## src/rtl/mc_control.sv

```systemverilog
// Multi-cycle control sequencer for the MIPS core: walks each instruction
// through fetch/decode/execute/memory/writeback and drives datapath selects.
module mc_control #(
    parameter int RETIRE_W = 32
) (
    input  logic                clk,
    input  logic                rst_n,
    input  logic [5:0]          ir_opcode,
    input  logic [5:0]          ir_funct,
    input  logic                mem_ready,
    output logic [5:0]          alu_opcode,
    output logic [5:0]          alu_funct,
    output logic                alu_src_a,
    output logic [1:0]          alu_src_b,
    output logic                pc_write,
    output logic                ir_write,
    output logic                ab_write,
    output logic                aluout_write,
    output logic                mdr_write,
    output logic                reg_write,
    output logic                reg_dst,
    output logic                mem_to_reg,
    output logic                mem_req,
    output logic                mem_we,
    output logic                iord,
    output logic                halted,
    output logic [2:0]          state,
    output logic [RETIRE_W-1:0] retired
);

    localparam logic [2:0] S_FETCH    = 3'd0;
    localparam logic [2:0] S_DECODE   = 3'd1;
    localparam logic [2:0] S_EXEC     = 3'd2;
    localparam logic [2:0] S_MEM_ADDR = 3'd3;
    localparam logic [2:0] S_MEM_RD   = 3'd4;
    localparam logic [2:0] S_MEM_WR   = 3'd5;
    localparam logic [2:0] S_WB       = 3'd6;
    localparam logic [2:0] S_TRAP     = 3'd7;

    localparam logic [5:0] OPCODE_R     = 6'h00;
    localparam logic [5:0] OPCODE_ADDI  = 6'h08;
    localparam logic [5:0] OPCODE_ADDIU = 6'h09;
    localparam logic [5:0] OPCODE_LW    = 6'h23;
    localparam logic [5:0] OPCODE_SW    = 6'h2B;

    localparam logic [5:0] FUNCT_NOOP = 6'h00;
    localparam logic [5:0] FUNCT_ADD  = 6'h20;
    localparam logic [5:0] FUNCT_ADDU = 6'h21;
    localparam logic [5:0] FUNCT_SUB  = 6'h22;
    localparam logic [5:0] FUNCT_SUBU = 6'h23;
    localparam logic [5:0] FUNCT_SLT  = 6'h2A;
    localparam logic [5:0] FUNCT_SLTU = 6'h2B;

    logic [2:0]          r_state;
    logic [2:0]          w_next;
    logic                r_halted;
    logic [RETIRE_W-1:0] r_retired;
    logic                w_retire;
    logic                w_rtype;
    logic                w_alu_r;
    logic                w_itype;
    logic                w_mem;
    logic                w_noop;

    assign w_rtype = (ir_opcode == OPCODE_R);
    assign w_noop  = w_rtype && (ir_funct == FUNCT_NOOP);
    assign w_itype = (ir_opcode == OPCODE_ADDI) || (ir_opcode == OPCODE_ADDIU);
    assign w_mem   = (ir_opcode == OPCODE_LW) || (ir_opcode == OPCODE_SW);

    always_comb begin
        w_alu_r = 1'b0;
        if (w_rtype) begin
            case (ir_funct)
                FUNCT_ADD, FUNCT_ADDU, FUNCT_SUB,
                FUNCT_SUBU, FUNCT_SLT, FUNCT_SLTU: w_alu_r = 1'b1;
                default:                           w_alu_r = 1'b0;
            endcase
        end
    end

    always_ff @(posedge clk) begin
        if (!rst_n) begin
            r_state   <= S_FETCH;
            r_halted  <= 1'b0;
            r_retired <= '0;
        end else begin
            r_state <= w_next;
            if (w_next == S_TRAP)
                r_halted <= 1'b1;
            if (w_retire)
                r_retired <= r_retired + {{(RETIRE_W-1){1'b0}}, 1'b1};
        end
    end

    always_comb begin
        w_next   = r_state;
        w_retire = 1'b0;
        case (r_state)
            S_FETCH:
                if (mem_ready) w_next = S_DECODE;
            S_DECODE:
                if (w_alu_r || w_itype) begin
                    w_next = S_EXEC;
                end else if (w_noop) begin
                    w_next   = S_FETCH;
                    w_retire = 1'b1;
                end else if (w_mem) begin
                    w_next = S_MEM_ADDR;
                end else begin
                    w_next = S_TRAP;
                end
            S_EXEC:
                w_next = S_WB;
            S_MEM_ADDR:
                w_next = (ir_opcode == OPCODE_LW) ? S_MEM_RD : S_MEM_WR;
            S_MEM_RD:
                if (mem_ready) w_next = S_WB;
            S_MEM_WR:
                if (mem_ready) begin
                    w_next   = S_FETCH;
                    w_retire = 1'b1;
                end
            S_WB: begin
                w_next   = S_FETCH;
                w_retire = 1'b1;
            end
            S_TRAP:
                w_next = S_TRAP;
            default:
                w_next = S_FETCH;
        endcase
    end

    // Strobes are held at defaults whenever reset is asserted.
    always_comb begin
        alu_opcode   = OPCODE_R;
        alu_funct    = FUNCT_NOOP;
        alu_src_a    = 1'b0;
        alu_src_b    = 2'd0;
        pc_write     = 1'b0;
        ir_write     = 1'b0;
        ab_write     = 1'b0;
        aluout_write = 1'b0;
        mdr_write    = 1'b0;
        reg_write    = 1'b0;
        reg_dst      = 1'b0;
        mem_to_reg   = 1'b0;
        mem_req      = 1'b0;
        mem_we       = 1'b0;
        iord         = 1'b0;
        if (rst_n) begin
            case (r_state)
                S_FETCH: begin
                    mem_req = 1'b1;
                    if (mem_ready) begin
                        ir_write   = 1'b1;
                        pc_write   = 1'b1;
                        alu_opcode = OPCODE_ADDIU;
                        alu_src_b  = 2'd1;
                    end
                end
                S_DECODE:
                    ab_write = 1'b1;
                S_EXEC: begin
                    alu_opcode   = ir_opcode;
                    alu_funct    = ir_funct;
                    alu_src_a    = 1'b1;
                    alu_src_b    = w_rtype ? 2'd0 : 2'd2;
                    aluout_write = 1'b1;
                end
                S_MEM_ADDR: begin
                    alu_opcode   = ir_opcode;
                    alu_src_a    = 1'b1;
                    alu_src_b    = 2'd2;
                    aluout_write = 1'b1;
                end
                S_MEM_RD: begin
                    mem_req   = 1'b1;
                    iord      = 1'b1;
                    mdr_write = mem_ready;
                end
                S_MEM_WR: begin
                    mem_req = 1'b1;
                    mem_we  = 1'b1;
                    iord    = 1'b1;
                end
                S_WB: begin
                    reg_write  = 1'b1;
                    reg_dst    = w_rtype;
                    mem_to_reg = (ir_opcode == OPCODE_LW);
                end
                default: ;
            endcase
        end
    end

    assign state   = r_state;
    assign halted  = r_halted;
    assign retired = r_retired;

endmodule

```

## config.mk

```make
export PLATFORM = ihp-sg13g2
export DESIGN_NAME = mc_control
export DESIGN_NICKNAME = d
export VERILOG_FILES = /design/src/rtl/mc_control.sv
export SDC_FILE = /design/constraint.sdc
export NUM_CORES = 1
export LEC_CHECK = 0
export BUFFER_PORTS_ARGS = -buffer_cell sg13g2_buf_2
export CORE_MARGIN = 22
export CORE_UTILIZATION = 49
export DETAILED_ROUTE_END_ITERATION = 10
export GPL_TIMING_DRIVEN = 0
export HOLD_SLACK_MARGIN = 0.05
export PLACE_DENSITY = 0.88
export SLEW_MARGIN = 20
export SYNTH_ARGS = -nofsm -noshare
export SYNTH_HDL_FRONTEND = slang
export SYNTH_SLANG_ARGS = --single-unit
export TNS_END_PERCENT = 50
```

## constraint.sdc

```tcl
create_clock -name clk -period 1.2 [get_ports clk]
set_input_delay 0.12 -clock clk [delete_from_list [all_inputs] [get_ports clk]]
set_output_delay 0.12 -clock clk [all_outputs]
set_load 0.02 [all_outputs]
```

==> flow_summary.toml <==
[run_status]
status = "complete, but fails checks"
violations = "setup timing"

[timing]
fin_crit_sh_pct = 123
worst_pin_slew_ps = 286
hold_viol_final = 0
fmax_mhz = 677
rsz0062_at_grt = "true"
slew_viol_final = 0
fin_ws_ps = -278
setup_tns_ps = -7050
finClkSkew_ps = 9.47
finalCriticalPeriod_ps = 1480
relSlewSlack_pct = 88.6
setup_viol = 50
drv_fanout = 0

[routing]
wl_um = 14700
metal3_length_um = 5160
wl_metal2_um = 8010
ant_nets = 0
first_pass_iters = 4
metal4_wirelength_um = 1460
wl_per_cell_um = 30.4
drtIter0Drc = 367
via_count = 3086
via_per_inst = 6.40
drc = 0

[global_route]
grt_pass1_vias = 2680
grt_pass1_wl_um = 18500
grt_max_degree = 9
antenna_found_initial = 0
grt_overflow = 0
track_usage_pct = 8.63

[layout]
diodes = 0
fin_util_pct = 78.1
drive_gt1_share_pct = 35.5
num-nets-final = 492
final_cells = 482
area_delta_synth_final_pct = 51.9

[floorplan]
initial_core_util_pct = 51.5
taps = 0
dieArea_mm2 = 0.0194
fp.coreArea_mm2 = 0.00862
rows = 24
die_w_um = 139
pin_count = 77
die_h_um = 139

[critical_path]
crit_type = "flop to flop"
r2r_end = "retired[19]"
crit_end = "retired[19]"
crit_path_start_kind = "flop"
cp-startpoint = "retired[3]"
required_ps = 1310
arrival_ps = 1590
r2r_setup_slack_ps = -280
rr_startpoint = "retired[3]"
cp_max_fo = 6
reg2reg_depth = 9
critPathCaptureType = "flop"

[place]
dp.cells = 421
hpwlAfterDp_um = 8530
pre_cts_ws_ps = -748
portBuffers = 75
place.gp.congestion = 0.502

[synth]
synth_area_mm2 = 0.00444
ys_seq_area_share_pct = 39.8
ys_seq_elements = 36
synth_cells = 294
synth_comb_area_leader = "simple AND/OR/NAND/NOR gates"
synthXorXnorAreaFrac_pct = 0.327
yosys.area_share.simple_pct = 35.9
ys_warn_count = 1
synth_compound_gate_area_share_pct = 5.32
dominantRegCellSynth = "dfrbpq_1"
yosysUniqueCellTypes = 35
syn_area_per_cell_um2 = 15.1
synthMuxAreaShare_pct = 11.5

[cts]
h-tree-depth = 3
clk_pin_slew_ps = 40
insertion_delay_ps = 230
cts-root-buf = "buf_4"
ctsLongestPathBuffers = 2
cts_inserted_buffers = 9
clock_sinks = 36
cts_tree = "built"
hold_buffers = 0

[worst_hold_path]
worst_hold_path_type = "input pin to flop"

[power]
p_per_area_mw_per_mm2 = 560
leakage_nw = 179
irDropWorstVdd_mv = 12.0
power_w = 0.00378

[flow_run]
drv_cap = 0
==> final cells by class <==
cell class	count	area, um^2
Multi-Input combinational cell	222	2540
Fill cell	333	1890
Sequential cell	36	1800
Timing Repair Buffer	138	1600
Buffer	18	265
Tie cell	36	261
Clock buffer	12	152
Inverter	16	99.8
Clock inverter	4	21.8
==> cells in the final DEF (no fill, tap or decap), types with 14 or more instances in the layout <==
cell type  synthesis  final
dfrbpq_1          36     18
nor2_1            44     43
buf_1             11     54
buf_2              1     75
dfrbpq_2           0     18
nor3_2             2     16
buf_8              4     18
mux2_1            28     28
buf_4              3     14
inv_1             15     17
tiehi              1     36
and2_1            39     38
==> where the power goes <==
group | internal (W) | switching, W
logic | 0.000655 | 0.000730
clock network | 0.000313 | 0.000313
registers | 0.00171 | 0.0000555
total | 0.00268 | 0.00110
==> layer usage <==
layer,track usage (%),share of wire [%]
Metal2,25.2,55
Metal3,11.0,35
Metal4,0.217,10
Metal5,0,0.33
==> what timing repair did <==
action	in CTS	in global routing
resized for setup	61	32
setup buffers	33	16
endpoints found under the setup margin	56	55
pin swaps	28	25
==> cell families (layout without fill, tap and decap cells) <==
group	Yosys count	after routing
other cells	1	36
mux	28	28
compound gates	23	23
buf+inv	35	188
simple gates	170	170
flops	36	36
xor+xnor	1	1
==> synth_stat cells, types with 2 or more instances <==
library cell	n	share of area, %
a21o_1	4	1.1
a21oi_1	7	1.4
a221oi_1	2	0.65
and2_1	39	8.0
and4_1	2	0.65
and4_2	2	0.74
buf_1	11	1.8
buf_4	3	0.98
buf_8	4	2.1
dfrbpq_1	36	40
inv_1	15	1.8
mux2_1	28	11
nand2_1	14	2.3
nand2b_1	2	0.41
nand3_1	8	1.6
nand4_1	8	2.0
nor2_1	44	7.2
nor2b_1	2	0.41
nor3_1	24	4.9
nor3_2	2	0.74
nor4_1	10	2.5
nor4_2	4	2.0
o21ai_1	9	1.8
or3_1	3	0.86
==> registers in the layout (all words and copies together), names as in the netlist <==
signal / cells
state: 3
retired: 32
halted: 1
==> critical path, stage by stage, from the launching register on <==
cell	delay, ps
dfrbpq_2	200
nand4_1	130
buf_2	130
nor2_2	110
buf_1	120
buf_8	90
nand4_1	140
buf_4	120
nor3_2	110
mux2_1	190
==> through the flow <==
stage               area [um^2]  hold slack (ps)
CTS                        6430              173
floorplan                  4790              315
detailed placement         5590              343
global placement           5470              334
finish                     6740              191
global route               6740              182
==> worst min-delay path by stage <==
stage	startpoint	end	slack, ps	cells past startpoint
6_report	rst_n	retired[4]	190	3
5_1_grt	rst_n	retired[4]	180	3
4_1_cts	rst_n	retired[4]	170	3
3_5_place_dp	retired[1]	retired[1]	340	2
3_3_place_gp	retired[17]	retired[17]	330	2
2_1_floorplan	state[1]	state[1]	320	0
Note: power is estimated with default switching activity, not from simulation.
